$ cat src/rtl/lane_deskew_ctrl_pkg.sv
// Shared PCIe MAC definitions for the lane deskew controller: FSM encoding,
// alignment marker, lane-count legality and the per-lane FIFO entry layout.
package lane_deskew_ctrl_pkg;
    localparam int NUM_LANES = 16;
    localparam int LANE_W    = 32;
    localparam logic [7:0] COM_SYM_DEF  = 8'hBC;
    localparam logic [5:0] PIPEWIDTH_OK = 6'd32;
    localparam logic [4:0] LEGAL_LANES [5] = '{5'd1, 5'd2, 5'd4, 5'd8, 5'd16};

    typedef enum logic [1:0] {
        IDLE      = 2'd0,
        WAIT_MARK = 2'd1,
        ALIGNED   = 2'd2,
        ERROR     = 2'd3
    } state_t;

    typedef struct packed {
        logic [3:0]        k;
        logic [LANE_W-1:0] d;
    } lane_word_t;

    function automatic logic lanes_legal(input logic [4:0] n);
        logic ok;
        ok = 1'b0;
        for (int i = 0; i < 5; i++)
            if (n == LEGAL_LANES[i]) ok = 1'b1;
        return ok;
    endfunction

    function automatic logic is_marker(input lane_word_t w, input logic [7:0] com);
        return w.k[0] && (w.d[7:0] == com);
    endfunction
endpackage

$ cat src/rtl/lane_deskew_ctrl_if.sv
// Lane word bus into the deskew controller and the aligned bus out of it.
interface lane_deskew_ctrl_if;
    import lane_deskew_ctrl_pkg::*;
    logic [NUM_LANES*LANE_W-1:0] laneData;
    logic [NUM_LANES*4-1:0]      laneDataK;
    logic                        laneValid;
    logic [NUM_LANES*LANE_W-1:0] alignedData;
    logic [NUM_LANES*4-1:0]      alignedDataK;
    logic                        alignedValid;

    modport master (output laneData, laneDataK, laneValid,
                    input  alignedData, alignedDataK, alignedValid);
    modport slave  (input  laneData, laneDataK, laneValid,
                    output alignedData, alignedDataK, alignedValid);
endinterface

$ cat src/rtl/lane_deskew_fifo.sv
// One-lane deskew FIFO: DEPTH entries of data+K, push/pop in the same cycle
// is allowed even when full, flush empties it in one clock.
module lane_deskew_fifo
    import lane_deskew_ctrl_pkg::*;
#(
    parameter int DEPTH = 4
)(
    input  logic       clk,
    input  logic       reset,
    input  logic       flush,
    input  logic       push,
    input  logic       pop,
    input  lane_word_t wdata,
    output lane_word_t rdata
);
    localparam int AW = (DEPTH > 1) ? $clog2(DEPTH) : 1;
    localparam int CW = $clog2(DEPTH + 1);

    lane_word_t    mem [DEPTH];
    logic [AW-1:0] wr_ptr, rd_ptr;
    logic [CW-1:0] cnt;
    logic          do_push, do_pop;

    assign do_pop  = pop && (cnt != '0);
    assign do_push = push && ((cnt != CW'(DEPTH)) || do_pop);
    assign rdata   = mem[rd_ptr];

    function automatic logic [AW-1:0] inc(input logic [AW-1:0] p);
        return (p == AW'(DEPTH - 1)) ? '0 : p + 1'b1;
    endfunction

    always_ff @(posedge clk or negedge reset) begin
        if (!reset) begin
            wr_ptr <= '0;
            rd_ptr <= '0;
            cnt    <= '0;
        end else if (flush) begin
            wr_ptr <= '0;
            rd_ptr <= '0;
            cnt    <= '0;
        end else begin
            if (do_push) wr_ptr <= inc(wr_ptr);
            if (do_pop)  rd_ptr <= inc(rd_ptr);
            cnt <= cnt + CW'(do_push) - CW'(do_pop);
        end
    end

    // Storage needs no reset: the head is only consumed while occupied.
    always_ff @(posedge clk)
        if (do_push && !flush) mem[wr_ptr] <= wdata;
endmodule

$ cat src/rtl/lane_deskew_ctrl.sv
// Multi-lane deskew: buffers each lane from its alignment marker onward, then
// releases all active lanes together once the latest lane's marker arrives.
module lane_deskew_ctrl
    import lane_deskew_ctrl_pkg::*;
#(
    parameter int         DEPTH   = 4,
    parameter logic [7:0] COM_SYM = COM_SYM_DEF
)(
    input  logic                     clk,
    input  logic                     reset,
    input  logic                     enable,
    input  logic [5:0]               PIPEWIDTH,
    input  logic [4:0]               LANESNUMBER,
    lane_deskew_ctrl_if.slave        bus,
    output logic                     deskewDone,
    output logic                     deskewError
);
    localparam int SW = $clog2(DEPTH + 1);

    state_t                      state;
    logic [4:0]                  lanes_q;
    logic [SW-1:0]               skew;
    logic [NUM_LANES-1:0]        active, seen, mark, pmark, push, pop;
    lane_word_t [NUM_LANES-1:0]  win, head;
    logic [NUM_LANES*LANE_W-1:0] hd_d, a_d;
    logic [NUM_LANES*4-1:0]      hd_k, a_k;
    logic                        a_v, flush, any_seen, skew_out, all_marked, set_bad;

    for (genvar n = 0; n < NUM_LANES; n++) begin : g_lane
        assign win[n]    = {bus.laneDataK[4*n +: 4], bus.laneData[LANE_W*n +: LANE_W]};
        assign active[n] = (5'(n) < lanes_q);
        assign mark[n]   = bus.laneValid && is_marker(win[n], COM_SYM);
        assign pmark[n]  = active[n] && is_marker(head[n], COM_SYM);
        assign hd_d[LANE_W*n +: LANE_W] = active[n] ? head[n].d : '0;
        assign hd_k[4*n +: 4]           = active[n] ? head[n].k : '0;

        lane_deskew_fifo #(.DEPTH(DEPTH)) u_fifo (
            .clk   (clk),
            .reset (reset),
            .flush (flush),
            .push  (push[n]),
            .pop   (pop[n]),
            .wdata (win[n]),
            .rdata (head[n])
        );
    end

    assign flush      = !enable || (state == IDLE);
    assign any_seen   = |(seen & active);
    // Counter would hit DEPTH this cycle: the earliest lanes' FIFOs are full,
    // so a lane still unmarked cannot be aligned any more.
    assign skew_out   = bus.laneValid && any_seen && (skew == SW'(DEPTH - 1));
    assign all_marked = (((seen | mark) & active) == active);
    assign set_bad    = (|pmark) && (pmark != active);

    always_comb begin
        push = '0;
        pop  = '0;
        case (state)
            WAIT_MARK: push = {NUM_LANES{bus.laneValid && !skew_out}} & active & (seen | mark);
            ALIGNED: begin
                push = {NUM_LANES{bus.laneValid}} & active;
                pop  = {NUM_LANES{bus.laneValid}} & active;
            end
            default: ;
        endcase
    end

    always_ff @(posedge clk or negedge reset) begin
        if (!reset) begin
            state <= IDLE; lanes_q <= '0; seen <= '0; skew <= '0;
            a_d <= '0; a_k <= '0; a_v <= 1'b0; deskewDone <= 1'b0; deskewError <= 1'b0;
        end else if (!enable) begin
            state <= IDLE; seen <= '0; skew <= '0;
            a_d <= '0; a_k <= '0; a_v <= 1'b0; deskewDone <= 1'b0; deskewError <= 1'b0;
        end else begin
            a_v <= 1'b0;
            case (state)
                IDLE: if (PIPEWIDTH == PIPEWIDTH_OK && lanes_legal(LANESNUMBER)) begin
                    state   <= WAIT_MARK;
                    lanes_q <= LANESNUMBER;
                end
                WAIT_MARK: if (bus.laneValid) begin
                    if (skew_out) begin
                        state       <= ERROR;
                        deskewError <= 1'b1;
                    end else begin
                        seen <= seen | (mark & active);
                        if (any_seen) skew <= skew + 1'b1;
                        if (all_marked) begin
                            state      <= ALIGNED;
                            deskewDone <= 1'b1;
                        end
                    end
                end
                ALIGNED: if (bus.laneValid) begin
                    if (set_bad) begin
                        state       <= ERROR;
                        deskewDone  <= 1'b0;
                        deskewError <= 1'b1;
                    end else begin
                        a_v <= 1'b1;
                        a_d <= hd_d;
                        a_k <= hd_k;
                    end
                end
                default: ;
            endcase
        end
    end

    assign bus.alignedData  = a_d;
    assign bus.alignedDataK = a_k;
    assign bus.alignedValid = a_v;
endmodule

$ cat src/flat_wrapper.sv
// flat-port wrapper written by rule: the top's interface ports become plain ports
module lane_deskew_ctrl_flat import lane_deskew_ctrl_pkg::*;
#(
    parameter int         DEPTH   = 4,
    parameter logic [7:0] COM_SYM = COM_SYM_DEF
)
  (clk, reset, enable, PIPEWIDTH, LANESNUMBER, deskewDone, deskewError, bus_laneData, bus_laneDataK, bus_laneValid, bus_alignedData, bus_alignedDataK, bus_alignedValid);
  lane_deskew_ctrl_if bus_i ();
  input  logic clk;
  input  logic reset;
  input  logic enable;
  input  logic [5:0] PIPEWIDTH;
  input  logic [4:0] LANESNUMBER;
  output logic deskewDone;
  output logic deskewError;
  input wire logic [$bits(bus_i.laneData)-1:0] bus_laneData;
  input wire logic [$bits(bus_i.laneDataK)-1:0] bus_laneDataK;
  input wire logic [$bits(bus_i.laneValid)-1:0] bus_laneValid;
  output wire logic [$bits(bus_i.alignedData)-1:0] bus_alignedData;
  output wire logic [$bits(bus_i.alignedDataK)-1:0] bus_alignedDataK;
  output wire logic [$bits(bus_i.alignedValid)-1:0] bus_alignedValid;
  assign bus_i.laneData = bus_laneData;
  assign bus_i.laneDataK = bus_laneDataK;
  assign bus_i.laneValid = bus_laneValid;
  assign bus_alignedData = bus_i.alignedData;
  assign bus_alignedDataK = bus_i.alignedDataK;
  assign bus_alignedValid = bus_i.alignedValid;
  lane_deskew_ctrl #(.DEPTH(DEPTH), .COM_SYM(COM_SYM)) u_core (.clk(clk), .reset(reset), .enable(enable), .PIPEWIDTH(PIPEWIDTH), .LANESNUMBER(LANESNUMBER), .bus(bus_i), .deskewDone(deskewDone), .deskewError(deskewError));
endmodule
$ cat config.mk
export PLATFORM = asap7
export DESIGN_NAME = lane_deskew_ctrl_flat
export DESIGN_NICKNAME = d
export VERILOG_FILES = /design/src/rtl/lane_deskew_ctrl_pkg.sv /design/src/rtl/lane_deskew_ctrl_if.sv /design/src/rtl/lane_deskew_fifo.sv /design/src/rtl/lane_deskew_ctrl.sv /design/src/flat_wrapper.sv
export SDC_FILE = /design/constraint.sdc
export NUM_CORES = 2
export LEC_CHECK = 0
export BUFFER_PORTS_ARGS = -buffer_cell BUFx2_ASAP7_75t_R
export CAP_MARGIN = 30
export CELL_PAD_IN_SITES_DETAIL_PLACEMENT = 2
export CELL_PAD_IN_SITES_GLOBAL_PLACEMENT = 2
export CORE_MARGIN = 1.5
export CORE_UTILIZATION = 41
export CORNER = WC
export CTS_CLUSTER_DIAMETER = 5
export DETAILED_ROUTE_END_ITERATION = 7
export PLACE_DENSITY_LB_ADDON = 0.1
export SLEW_MARGIN = 30
export SYNTH_ARGS = -nofsm -noshare
export SYNTH_HDL_FRONTEND = slang
export SYNTH_SLANG_ARGS = --single-unit
$ cat constraint.sdc
# times in ps, capacitances in fF
create_clock -name clk -period 950 [get_ports clk]
set_clock_uncertainty 15 [all_clocks]
set_input_delay 142.5 -clock clk [delete_from_list [all_inputs] [get_ports clk]]
set_output_delay 142.5 -clock clk [all_outputs]
set_load 5 [all_outputs]
==> flow_summary.ini <==
[outcome]
status = completed

[place]
dpl.hpwl_um = 40300
placed_area_sq_um = 2060
place_congestion = 0.572
dp_cells = 16600
port_buffers = 1169

[global_route]
grt_pass1_wl_um = 89200
track_usage_pct = 13.5
grt_pass1_vias = 143000
overflow = 0
grt_start_max_net_pins = 82

[pwr]
combPwrFrac_pct = 18.0
p_sw_mw = 3.28
ir_drop_uv = 2790
intPower_mw = 10.4
p_leak_nw = 34200
pwr-share-clk_pct = 53.6
p_total_mw = 13.7
powerDensity_nw_per_um2 = 5410
sw_frac_of_total_pct = 23.9
seqPwrFrac_pct = 28.5

[logic_synthesis]
synth.avg_cell_area_sq_um = 0.132
synthCells = 15100
async_flop_share_pct = 23.7
synth.distinct_cells = 46
ys_ff_latch = 3021
synthFlopType = DFFHQNx1
syn-cell-area_sq_um = 1990
synth-seq-area-share_pct = 47.4
yosys_warnings = 1

[timing]
drv_slew = 0
fin_tns_setup_ps = 0
fmax_ghz = 1.07
setup_violations = 0
finalCritPeriodShare_pct = 98.6
tightest_slew_ps = 226
hold_viol_final = 0
period_minus_slack_ps = 936
slew_headroom_pct = 29.4

[detailed_routing]
vias_per_cell = 7.66
routed_wl_um = 62100
ant_nets = 0
post_drt_wl_per_cell_um = 3.16
m2Wirelength_um = 23800
drt-initial-drc-count = 3301
drtPass1Iterations = 7
drc = 0
dr_wl_m3_um = 30200
vias = 150000
wl_m4_um = 5750

[setup_path]
path_max_fanout = 35
start_kind = flip-flop
critPathMaxStageDelay_ps = 128
path_cells = BUFx6f, AND3x1, BUFx2, NAND2x1, AND5x1, AOI21x1, OR4x1, OR4x1, NAND2x2, BUFx3, BUFx3, AO32x1
slowest_stage = DFFASRHQNx1
critical_path_class = reg2reg
reg2reg_depth = 12
arrival_ps = 1071
critPathBufInv = 4
endpoint_kind = flip-flop
cp.required_ps = 1085
path_depth = 12
critical_path.top_delay_family = simple AND/OR/NAND/NOR gates

[cts]
htree_levels = 6
clockBufferDepth = 4
clkSinkCount = 3021
clk_latency_ps = 195
cts_tree = done
clkTransAtPathRegs_ps = 15
cts_buffers = 544
root_buffer = BUFx16f

[cells_and_area]
diodes = 0
finalCoreUtilization_pct = 52.4
num-fill-cells = 30900
final_common_cell = BUFx2
drive_gt1_share_pct = 33.5
stdcell_area_sq_um = 2530
final_nets = 19000
multiInputGateArea_sq_um = 861
syn2layout_area_growth_pct = 27.2
regArea_sq_um = 944
final_cell_count_no_fill = 19600
final_cell_mix = BUFx2, AO21x1, NOR2x1

[floorplanning]
core_area_sq_um = 4830
ios = 1170
die_h_um = 72.7
rows = 257
dieWidth_um = 72.7
start_util_pct = 41.2
die-area_sq_um = 5280

[min_path]
holdCritPathClass = in2reg
holdPathStages = 4

[run]
drv_cap = 0
what timing repair did:
item,in CTS,in global routing
pin swaps,0,2
gates resized for setup,4,14
setup buffers,0,5
hold buffers,1924,0
endpoints found under the hold margin,2381,0
endpoints found under the setup margin,484,374
worst paths after layout:
kind	from	slack [ps]	end
max in group asynchronous	reset	619	u_core.bus.alignedData[120]
min	bus_laneDataK[26]	35	u_core.g_lane[6].u_fifo.mem[0][34]
max	u_core.lanes_q[3]	14	u_core.bus.alignedDataK[21]
min in group asynchronous	reset	59	u_core.bus.alignedData[310]
max reg2reg	u_core.lanes_q[3]	14	u_core.bus.alignedDataK[21]
min reg2reg	u_core.bus.alignedDataK[32]	69	u_core.bus.alignedDataK[32]
synth_stat cells (7+ instances only):
library cell	count	share of area, %
OR4x1	28	0.14
DFFHQNx1	2304	34
OA21x2	212	1.1
INVx1	1470	3.2
DFFASRHQNx1	717	14
AOI22x1	10	0.073
OR2x2	414	1.8
XOR2x2	14	0.11
OAI22x1	27	0.20
OA22x2	13	0.095
AO211x2	73	0.86
OR3x1	63	0.28
BUFx3	76	0.33
AO22x1	44	0.29
AND3x1	109	0.48
NAND2x1	855	3.8
AO32x1	535	3.1
AOI21x1	30	0.18
OAI21x1	416	2.4
AND2x2	172	0.76
AND5x1	18	0.11
XNOR2x2	43	0.35
NOR3x1	8	0.064
BUFx4f	22	0.13
BUFx2	1511	5.5
AND4x1	105	0.54
NOR2x1	2331	10
OR5x1	11	0.064
OA211x2	642	3.8
BUFx6f	7	0.051
AO21x1	2739	12
worst reg2reg max path, stage by stage (launching register included):
cell and delay [ps]:
DFFASRHQNx1 128, BUFx6f 59, AND3x1 44, BUFx2 48, NAND2x1 54, AND5x1 100, AOI21x1 32, OR4x1 60
OR4x1 80, NAND2x2 51, BUFx3 59, BUFx3 85, AO32x1 77
per-layer routing:
layer | vias to the layer above | GRT usage (%) | part of all wire, %
M1 | 55700 | - | -
M2 | 86000 | 30.6 | 38
M3 | 6968 | 27.9 | 49
M4 | 1520 | 4.27 | 9.3
M5 | 18 | 3.04 | 3.6
M6 | 0 | 0 | 0.014
M7 | - | 0 | 0
area by class of cell:
class	count	share of cell area, %
Sequential cell	3021	37.3
Multi-Input combinational cell	8951	34.0
Clock buffer	867	11.9
Timing Repair Buffer	3676	11.4
Inverter	1473	2.57
Tie cell	717	1.24
Tap cell	773	0.890
Clock inverter	136	0.722
logic make-up after synthesis:
| kind of cell | share of synthesized area (%) |
|---|---|
| AOI/OAI and AO/OA | 24.5 |
| xor gates and xnor gates | 0.459 |
| adders and majority gates | 0.00659 |
| buffers and inverters | 9.34 |
| DFF | 47.4 |
| other | 0.00220 |
| and+or+nand+nor | 18.3 |
flip-flops by register name, indices dropped and copies added, names as in the netlist, 3 cells and up:
register	flops
u_core.skew	3
u_core.bus.alignedDataK	64
u_core.bus.alignedData	512
u_core.lanes_q	5
u_core.seen	16
u_core.g_lane.u_fifo.wr_ptr	32
u_core.g_lane.u_fifo.mem	2304
u_core.g_lane.u_fifo.cnt	48
u_core.g_lane.u_fifo.rd_ptr	32
through the flow:
step / setup slack (ps) / hold slack (ps)
after floorplan: 162 / 64.7
after global placement: -2.11 / 68.5
after detailed placement: -11.5 / 68.7
after CTS: 1.71 / 0.00178
after global routing: -5.57 / 14.4
final: 13.7 / 35.0
power by group through the flow:
stage,Combinational [mW],Clock (mW),Sequential [mW]
after floorplan,1.85,0,3.93
after global placement,2.23,0,3.96
after detailed placement,2.25,0,3.96
after CTS,2.43,7.37,3.90
after global routing,2.58,7.52,3.93
final,2.46,7.34,3.90
Power figures use the tool's default switching activity.
